==> src/rtl/spi_master_burst.sv <==
// spi_master_burst: SPI master clocked by SCK, streams multi-word bursts under one slave select.
// Ports:
//   SCK       clock, all state changes on posedge
//   reset     asynchronous active-high reset
//   tx_data   word to transmit; tx_valid/tx_ready handshake, tx_last ends the frame
//   ss_sel    slave index, sampled only on the first word of a frame
//   SSB       registered active-low slave selects
//   MOSI      serial out, MISO serial in
//   rx_data   last received word, qualified by the one-cycle rx_valid pulse
//   busy      high whenever the controller is not idle
// Build option: define SPI_LOOPBACK_EN to add the loopback input (1 = sample MOSI instead of MISO).
module spi_master_burst #(
   parameter int DATA_WIDTH = 8,
   parameter int NUM_SS = 1,
   parameter int MAX_WORDS = 4,
   parameter int LSB_FIRST = 0,
   parameter int IDLE_GAP = 1,
   localparam int SSW = NUM_SS > 1 ? $clog2(NUM_SS) : 1
) (
   input  logic                  SCK,
   input  logic                  reset,
   input  logic [DATA_WIDTH-1:0] tx_data,
   input  logic                  tx_valid,
   input  logic                  tx_last,
   output logic                  tx_ready,
   input  logic [SSW-1:0]        ss_sel,
   output logic [NUM_SS-1:0]     SSB,
   output logic                  MOSI,
   input  logic                  MISO,
`ifdef SPI_LOOPBACK_EN
   input  logic                  loopback,
`endif
   output logic [DATA_WIDTH-1:0] rx_data,
   output logic                  rx_valid,
   output logic                  busy
);
   localparam int BW = $clog2(DATA_WIDTH) + 1;
   localparam int WW = $clog2(MAX_WORDS) + 1;
   localparam int GW = $clog2(IDLE_GAP) + 1;
   typedef enum logic [1:0] {IDLE, SHIFT, HOLD, GAP} state_t;
   state_t state, state_n;
   logic [DATA_WIDTH-1:0] shift_reg, shifted;
   logic [BW-1:0] bit_cnt;
   logic [WW-1:0] word_cnt;
   logic [GW-1:0] gap_cnt;
   logic [NUM_SS-1:0] ss_dec;
   logic last_q, sin, accept, final_bit, end_frame;
`ifdef SPI_LOOPBACK_EN
   assign sin = loopback ? MOSI : MISO;
`else
   assign sin = MISO;
`endif
   // The serial input fills the end of the register vacated by the outgoing bit.
   assign shifted = LSB_FIRST != 0 ? {sin, shift_reg[DATA_WIDTH-1:1]} : {shift_reg[DATA_WIDTH-2:0], sin};
   assign accept = tx_valid && tx_ready;
   assign final_bit = state == SHIFT && bit_cnt == BW'(DATA_WIDTH - 1);
   assign end_frame = last_q || word_cnt == WW'(MAX_WORDS);
   always_ff @(posedge SCK or posedge reset) begin
      if (reset) state <= IDLE;
      else state <= state_n;
   end
   always_comb begin
      state_n = state;
      case (state)
         IDLE:    state_n = accept ? SHIFT : IDLE;
         SHIFT:   state_n = !final_bit ? SHIFT : end_frame ? GAP : tx_valid ? SHIFT : HOLD;
         HOLD:    state_n = accept ? SHIFT : HOLD;
         GAP:     state_n = gap_cnt == GW'(IDLE_GAP - 1) ? IDLE : GAP;
         default: state_n = IDLE;
      endcase
   end
   // tx_ready opens in SHIFT only on the final bit of a word that may be followed seamlessly.
   always_comb begin
      tx_ready = state == IDLE || state == HOLD || (final_bit && !end_frame);
      MOSI = state == SHIFT && (LSB_FIRST != 0 ? shift_reg[0] : shift_reg[DATA_WIDTH-1]);
      busy = state != IDLE;
   end
   // Out-of-range indices match no line, so the frame runs with every select high.
   always_comb begin
      ss_dec = '1;
      for (int i = 0; i < NUM_SS; i++) ss_dec[i] = ss_sel != SSW'(i);
   end
   always_ff @(posedge SCK or posedge reset) begin
      if (reset) begin
         shift_reg <= '0;
         last_q <= 1'b0;
         bit_cnt <= '0;
         word_cnt <= '0;
         gap_cnt <= '0;
         SSB <= '1;
         rx_data <= '0;
         rx_valid <= 1'b0;
      end else begin
         rx_valid <= final_bit;
         gap_cnt <= state == GAP ? gap_cnt + 1'b1 : '0;
         if (final_bit) rx_data <= shifted;
         if (accept) begin
            shift_reg <= tx_data;
            last_q <= tx_last;
            bit_cnt <= '0;
            word_cnt <= state == IDLE ? WW'(1) : word_cnt + 1'b1;
         end else if (state == SHIFT) begin
            shift_reg <= shifted;
            bit_cnt <= bit_cnt + 1'b1;
         end
         if (state == IDLE && accept) SSB <= ss_dec;
         else if (final_bit && end_frame) SSB <= '1;
      end
   end
endmodule

==> config.mk <==
export PLATFORM = asap7
export DESIGN_NAME = spi_master_burst
export DESIGN_NICKNAME = d
export VERILOG_FILES = /design/src/rtl/spi_master_burst.sv
export SDC_FILE = /design/constraint.sdc
export NUM_CORES = 1
export LEC_CHECK = 0
export BUFFER_PORTS_ARGS = -buffer_cell BUFx4_ASAP7_75t_R
export CORE_MARGIN = 2
export CORE_UTILIZATION = 63
export CORNER = BC
export CTS_BUF_LIST = BUFx4_ASAP7_75t_R BUFx8_ASAP7_75t_R
export DETAILED_ROUTE_END_ITERATION = 8
export PLACE_DENSITY = 0.88
export SLEW_MARGIN = 20
export SYNTH_ARGS = -nofsm -noshare
export SYNTH_HDL_FRONTEND = slang
export SYNTH_SLANG_ARGS = --single-unit
export TNS_END_PERCENT = 30
==> constraint.sdc <==
# times in ps, capacitances in fF
create_clock -name SCK -period 310 [get_ports SCK]
set_clock_uncertainty 5 [all_clocks]
set_input_delay 62 -clock SCK [delete_from_list [all_inputs] [get_ports SCK]]
set_output_delay 62 -clock SCK [all_outputs]
set_load 0.5 [all_outputs]
==> results.yml, run 1 <==
run_status:
  status: "completed"
synthesis:
  synth_common_cells: "DFFASRHQNx1 (29), INVx1 (29), OA21x2 (22)"
  synth.top_cell.area_share: 0.470
  ys_seq_elements: 29
  yosysTopAreaCell: "DFFASRHQNx1"
  syn_inst: 164
  synth_ff_type: "DFFASRHQNx1"
  synth_warnings: 1
  yosys-top-cells-area: "DFFASRHQNx1 (47%), OA21x2 (9.6%), INVx1 (5.4%)"
  ys_seq_area_frac: 0.470
  netlist_area_um2: 23.4
  ys_types: 29
  synthArstFlopShare: 1.00
  syn-mean-instance-area_um2: 0.143
worst_setup_path:
  r2r_slack_ps: 68
  start_kind: "register"
  cp.required_ps: 243
  path_cells: "OR2x2 > OR5x2 > INVx4 > AO21x1 > BUFx4"
  critPathTopFamily: "simple AND/OR/NAND/NOR gates"
  critPathSlowestCell: "DFFASRHQNx1"
  worstPathBufferInverterCount: 2
  cp-end-kind: "primary output"
  critPathMaxFanout: 33
  r2r-end: "word_cnt[2]"
  cp_data_arrival_time_ps: 226
  critical_path_class: "reg -> out"
  reg2reg_from: "bit_cnt[0]"
  r2r_cells: 5
  cpPeakStageDelay_ps: 50
run:
  max_cap_violations: 0
min_path:
  whs_endpoint: "shift_reg[5]"
  hold_start: "tx_data[5]"
  min_path_cells: 2
  hold_class: "in -> reg"
clock_tree:
  root_buffer: "BUFx4"
  cts_resized: 0
  postCtsSetupBuffers: 0
  htree_levels: 2
  cts_tree: "done"
  numCtsBuffers: 5
  numClockSinks: 29
  clock_latency_ps: 40
  cts_buffer_depth: 2
  path_clk_slew_ps: 14
  postCtsHoldBufs: 0
die:
  die_x_um: 10.1
  dieArea_um2: 102
  die_height_um: 10.1
  num_io_pins: 27
  core_area_um2: 34.0
  start_util: 0.689
  num_rows: 21
layout:
  postLayoutCoreUtil: 0.840
  final_net_count: 232
  num_antenna_cells: 0
  drive_gt1_frac: 0.353
  area_growth_pct: 22.1
  fin_cells: 260
grt:
  grt_max_degree: 34
  grt_first_pass_wirelength_um: 740
  overflow: 0
  track_usage: 0.0555
  grt_pass1_vias: 1565
sta:
  slew_headroom: 0.702
  fin_crit_ps: 293
  tightest_slew_ps: 95.4
  rsz0062_at_grt: "false"
  maxSlewViolCount: 0
  setup_viol: 0
  finalCritPeriodShare: 0.945
  finalSetupTns_ps: 0
  max_freq_mhz: 3410
  finalHoldViolCount: 0
placed_design:
  dp.cells: 253
  io_buffers: 26
  dp_hpwl_um: 330
  gp_congestion: 0.508
routing:
  routed_via_density: 6.62
  drc_errors: 0
  ant_nets: 0
  drt_wl_total_um: 449
  drt_iter0_drc: 22
  post_drt_wl_per_cell_um: 1.73
  via_count: 1721
  first_pass_iters: 3
power:
  p_seq_frac: 0.341
  swShare: 0.332
  leakage_uw: 0.0143
  comb_power_share: 0.529
  clockPowerShare: 0.130
  power_density_nw_per_um2: 28800
  p_int_uw: 549
  ir_drop_mv: 7.18
  power_switching_uw: 272
## metal layers
layer	global-route usage	vias up	share of wire	wire [µm]
M2	0.116	924	0.33	148
M7	0	-	0	0
M3	0.111	143	0.49	222
M6	0	0	0	0
M5	0.0232	0	0.051	23
M1	-	635	-	-
M4	0.0221	19	0.12	55
## final cells by class
type / count / area (µm²)
tap: 42 / 1.22
fill: 154 / 5.42
tie: 29 / 1.27
inverter: 30 / 1.36
sequential: 29 / 11.0
timing repair buffer: 30 / 3.00
multi-input combinational: 93 / 9.93
clock buffer: 7 / 0.787
## how the worst max path moves through the flow
stage / endpoint / from / cells after the start / slack (ps)
3_5_place_dp: tx_ready / bit_cnt[0] / 5 / 63
4_1_cts: tx_ready / bit_cnt[0] / 5 / 19
3_3_place_gp: tx_ready / bit_cnt[0] / 5 / 66
5_1_grt: tx_ready / bit_cnt[0] / 5 / 11
6_report: tx_ready / bit_cnt[0] / 5 / 17
2_1_floorplan: tx_ready / bit_cnt[0] / 5 / 84
## through the flow
step	setup WS (ps)	hold slack, ps	instance area [µm²]	power [µW]
3_3_place_gp	65.6	40.4	27.8	709
4_1_cts	19.2	36.2	28.6	822
5_1_grt	10.6	35.4	28.6	849
6_report	17.0	36.4	28.6	822
2_1_floorplan	84.0	38.8	24.6	638
3_5_place_dp	63.1	41.3	27.8	717
## power groups by stage
stage	combinational [µW]	sequential, µW	clock [µW]
6_report	435	280	107
5_1_grt	454	284	111
4_1_cts	435	281	107
3_5_place_dp	432	284	0
3_3_place_gp	427	282	0
2_1_floorplan	357	281	0
## cell families after synthesis
group | Yosys count | share of synthesized area
AO/OA/AOI/OAI | 56 | 0.276
buffers and inverters | 41 | 0.104
AND/OR/NAND/NOR | 36 | 0.141
flip-flops | 29 | 0.470
XOR/XNOR | 1 | 0.00685
other | 1 | 0.00187
## worst reg2reg max path: cells and delay by family, from the launching register on
kind | cells | stage delay [ps]
and+or+nand+nor | 2 | 71
buffers and inverters | 1 | 27
DFF | 1 | 50
AOI/OAI and AO/OA | 2 | 85
## cells in the final DEF, fill, tap and decap left out
cell	instances
BUFx4	32
DFFASRHQNx1	29
TIEHIx1	29
INVx1	29
OA21x2	22
AO21x1	14
NAND2x1	11
OR3x1	9
AND3x1	8
AO221x2	7
AO221x1	5
BUFx3	4
OR3x4	2
AND2x2	2
OAI21x1	2
OR2x2	1
OR5x2	1
INVx4	1
OA211x2	1
AOI21x1	1
XNOR2x2	1
OR2x4	1
AOI211x1	1
AO211x2	1
NOR2x1	1
AO32x1	1
OAI22x1	1
BUFx8	1
Note: power is estimated with default switching activity, not from simulation.
==> run 2: changes to the inputs <==
--- a/config.mk
+++ b/config.mk
@@ -6,14 +6,16 @@
 export NUM_CORES = 1
 export LEC_CHECK = 0
 export BUFFER_PORTS_ARGS = -buffer_cell BUFx4_ASAP7_75t_R
+export CELL_PAD_IN_SITES_DETAIL_PLACEMENT = 0
+export CELL_PAD_IN_SITES_GLOBAL_PLACEMENT = 1
 export CORE_MARGIN = 2
-export CORE_UTILIZATION = 63
+export CORE_UTILIZATION = 51
 export CORNER = BC
 export CTS_BUF_LIST = BUFx4_ASAP7_75t_R BUFx8_ASAP7_75t_R
 export DETAILED_ROUTE_END_ITERATION = 8
-export PLACE_DENSITY = 0.88
+export PLACE_DENSITY_LB_ADDON = 0.1
 export SLEW_MARGIN = 20
 export SYNTH_ARGS = -nofsm -noshare
 export SYNTH_HDL_FRONTEND = slang
 export SYNTH_SLANG_ARGS = --single-unit
-export TNS_END_PERCENT = 30
+export TNS_END_PERCENT = 10
==> results.yml, run 2 (same netlist as run 1, synthesis figures left out) <==
clock_tree:
  numCtsBuffers: 5
  cts_buffer_depth: 2
  cts_tree: "done"
  numClockSinks: 29
  postCtsSetupBuffers: 0
  htree_levels: 2
  path_clk_slew_ps: 15
  cts_resized: 0
  root_buffer: "BUFx4"
  clock_latency_ps: 41
  postCtsHoldBufs: 0
sta:
  tightest_slew_ps: 115
  setup_viol: 0
  max_freq_mhz: 3400
  finalCritPeriodShare: 0.949
  finalHoldViolCount: 0
  finalSetupTns_ps: 0
  rsz0062_at_grt: "false"
  maxSlewViolCount: 0
  slew_headroom: 0.641
  layout_setup_ws_ps: 15.7
  fin_crit_ps: 294
layout:
  register_area_um2: 11.0
  final_common_cell: "BUFx4"
  final_net_count: 232
  drive_gt1_frac: 0.356
  most-common-layout-cells: "BUFx4 (31), DFFASRHQNx1 (29), TIEHIx1 (29), INVx1 (29), OA21x2 (22)"
  area_growth_pct: 23.4
  multi_input_area_um2: 9.93
  nFillCells: 257
  num_antenna_cells: 0
run:
  max_cap_violations: 0
grt:
  grtUsagem2: 0.0989
  grt_busiest_layer: "M2"
  grt_first_pass_wirelength_um: 697
  grt_pass1_vias: 1482
  use_m4: 0.0206
  overflow: 0
  track_usage: 0.0474
  grt_max_degree: 34
  grt.m3_usage: 0.0918
placed_design:
  io_buffers: 26
  dp_hpwl_um: 324
  pre_cts_ws_ps: 63.1
  gp_congestion: 0.506
routing:
  drt_iter0_drc: 37
  via_count: 1647
  routed_via_density: 6.17
  drc_errors: 0
  ant_nets: 0
  drt_wl_total_um: 439
  first_pass_iters: 3
  post_drt_wl_per_cell_um: 1.64
run_status:
  status: "completed"
worst_setup_path:
  cp-end-kind: "primary output"
  critPathMaxFanout: 33
  worstPathBufferInverterCount: 2
  start_kind: "register"
  cp_data_arrival_time_ps: 227
  critPathSlowestCell: "DFFASRHQNx1"
  critPathTopFamily: "simple AND/OR/NAND/NOR gates"
  critical_path_class: "reg -> out"
  cp.required_ps: 243
  path_cells: "OR2x2 > OR5x2 > INVx4 > AO21x1 > BUFx4"
  cpPeakStageDelay_ps: 49
power:
  total_power_uw: 829
  power_density_nw_per_um2: 28700
  ir_drop_mv: 5.38
  leakage_uw: 0.0144
die:
  num_rows: 24
  start_util: 0.539
  die_height_um: 10.8
  num_io_pins: 27
  core_area_um2: 43.4
  dieArea_um2: 116
  die_x_um: 10.8
min_path:
  hold_class: "in -> reg"
[run 2: final cells by class]
class / count / share of cell area
clock buffers: 7 / 0.0298
clock inverters: 1 / 0.00202
inverters: 30 / 0.0470
multi-input cells: 93 / 0.344
flip-flops and latches: 29 / 0.381
well taps: 48 / 0.0485
tie cells: 29 / 0.0439
repair buffers: 30 / 0.104
[run 2: stage by stage]
stage,area [µm²],util,hold WS [ps],instances
floorplan,24.6,-,38.8,192
global placement,27.9,0.644,41.4,259
finish,28.9,0.665,34.6,267
CTS,28.9,0.665,35.2,267
detailed placement,27.9,0.644,41.1,259
global route,28.9,0.665,34.3,267
[run 2: worst paths after layout]
check                      startpoint           end  slack, ps  cells past startpoint
setup / recovery           bit_cnt[0]      tx_ready         16                      5
hold / removal             tx_data[7]  shift_reg[7]         35                      2
setup reg to reg           bit_cnt[0]   word_cnt[2]         67                      5
hold reg to reg               gap_cnt       gap_cnt         42                      1
max in group asynchronous       reset  shift_reg[2]        189                      3
min in group asynchronous       reset    rx_data[6]         45                      2
[run 2: per-layer routing]
| metal | wire length [µm] | part of all wire |
|---|---|---|
| M4 | 35 | 0.080 |
| M3 | 207 | 0.47 |
| M5 | 22 | 0.050 |
| M6 | 0 | 0 |
| M2 | 173 | 0.39 |
| M7 | 0 | 0 |
[run 2: report_power, final]
part	switching, µW	internal, µW	leakage, µW
registers	41.7	238	0.00348
clock network	49.0	68.3	0.000718
logic	181	251	0.0102
total	272	557	0.0144
==> run 3: changes to the inputs <==
--- a/config.mk
+++ b/config.mk
@@ -8,6 +8,7 @@
 export BUFFER_PORTS_ARGS = -buffer_cell BUFx4_ASAP7_75t_R
 export CELL_PAD_IN_SITES_DETAIL_PLACEMENT = 0
 export CELL_PAD_IN_SITES_GLOBAL_PLACEMENT = 1
+export CORE_ASPECT_RATIO = 0.9
 export CORE_MARGIN = 2
 export CORE_UTILIZATION = 51
 export CORNER = BC
==> results.yml, run 3 (same netlist as run 1, synthesis figures left out) <==
run_status:
  status: "completed"
clock_tree:
  htree_levels: 2
  cts_tree: "done"
  postCtsSetupBuffers: 0
  postCtsHoldBufs: 0
  numCtsBuffers: 5
  clock_latency_ps: 40
  numClockSinks: 29
  path_clk_slew_ps: 15
  cts_buffer_depth: 2
  root_buffer: "BUFx4"
  cts_resized: 0
placed_design:
  io_buffers: 26
  dp_hpwl_um: 326
  gp_congestion: 0.521
  dp.cells: 257
layout:
  final_net_count: 232
  multi_input_area_um2: 9.93
  postLayoutCoreUtil: 0.656
  fin_cells: 265
  most-common-layout-cells: "BUFx4 (31), DFFASRHQNx1 (29), TIEHIx1 (29), INVx1 (29), OA21x2 (22)"
  register_area_um2: 11.0
  final_common_cell: "BUFx4"
  drive_gt1_frac: 0.356
  nFillCells: 238
  area_growth_pct: 23.1
  num_antenna_cells: 0
sta:
  fin_crit_ps: 297
  maxSlewViolCount: 0
  tightest_slew_ps: 99.2
  finalHoldViolCount: 0
  hold_slack_ps: 36.0
  setup_viol: 0
  finalCritPeriodShare: 0.958
  finalSetupTns_ps: 0
  rsz0062_at_grt: "false"
  max_freq_mhz: 3370
  slew_headroom: 0.690
die:
  die_height_um: 10.4
  core_area_um2: 43.9
  start_util: 0.533
  die_x_um: 11.1
  dieArea_um2: 116
  num_rows: 23
  num_io_pins: 27
worst_setup_path:
  cpPeakStageDelay_ps: 50
  critPathTopFamily: "simple AND/OR/NAND/NOR gates"
  cp-end-kind: "primary output"
  path_cells: "OR2x2 > OR5x2 > INVx4 > AO21x1 > BUFx4"
  worstPathBufferInverterCount: 2
  start_kind: "register"
  critical_path_class: "reg -> out"
  crit_path_start: "bit_cnt[0]"
  critPathMaxFanout: 33
  cp.required_ps: 243
  r2r_cells: 5
  cp_data_arrival_time_ps: 230
  critPathSlowestCell: "DFFASRHQNx1"
  r2r-end: "word_cnt[2]"
  r2r_slack_ps: 61
  reg2reg_from: "bit_cnt[0]"
routing:
  first_pass_iters: 4
  drt_iter0_drc: 84
  post_drt_wl_per_cell_um: 1.71
  drt_wl_total_um: 454
  ant_nets: 0
  via_count: 1646
  routed_via_density: 6.21
  drc_errors: 0
grt:
  grt_first_pass_wirelength_um: 724
  overflow: 0
  grt_pass1_vias: 1515
  grt_max_degree: 34
  track_usage: 0.0481
min_path:
  whs_endpoint: "shift_reg[2]"
  hold_class: "in -> reg"
  min_path_cells: 2
  hold_start: "tx_data[2]"
power:
  ir_drop_mv: 7.95
  leakage_uw: 0.0144
  power_density_nw_per_um2: 28800
run:
  max_cap_violations: 0
[run 3: power breakdown]
group          switching [µW]  internal, µW
clock                    49.3          68.3
combinational             183           251
sequential               42.0           238
total                     274           557
[run 3: routing by layer]
layer / global-route usage / wire [µm]
M7: 0 / 0
M3: 0.0944 / 226
M5: 0.0141 / 14
M6: 0 / 0
M4: 0.0222 / 38
M2: 0.103 / 174
[run 3: worst reg2reg max path: stages (launching register included)]
cell and delay (ps):
DFFASRHQNx1 50, OR2x2 22, OR5x2 49, INVx4 26
AOI21x1 55, AO32x1 38
[run 3: area by class of cell]
cell class,instances,area share
sequential,29,0.382
multi-input combinational,93,0.345
timing repair buffer,30,0.104
inverter,30,0.0471
tap,46,0.0466
tie,29,0.0440
clock buffer,7,0.0299
clock inverter,1,0.00202
[run 3: through the flow]
| stage | worst slack (ps) | power (µW) | area [µm²] |
|---|---|---|---|
| 6_report | 13.0 | 831 | 28.8 |
| 4_1_cts | 18.6 | 835 | 28.8 |
| 5_1_grt | 7.90 | 860 | 28.8 |
| 2_1_floorplan | 84.0 | 638 | 24.6 |
| 3_3_place_gp | 65.0 | 711 | 27.9 |
| 3_5_place_dp | 63.5 | 717 | 27.9 |
[run 3: how the worst max path moves through the flow]
stage / cells after the start / endpoint / slack (ps)
final: 5 / tx_ready / 13
after global routing: 5 / tx_ready / 8
after CTS: 5 / tx_ready / 19
after detailed placement: 5 / tx_ready / 64
after global placement: 5 / tx_ready / 65
after floorplan: 5 / tx_ready / 84
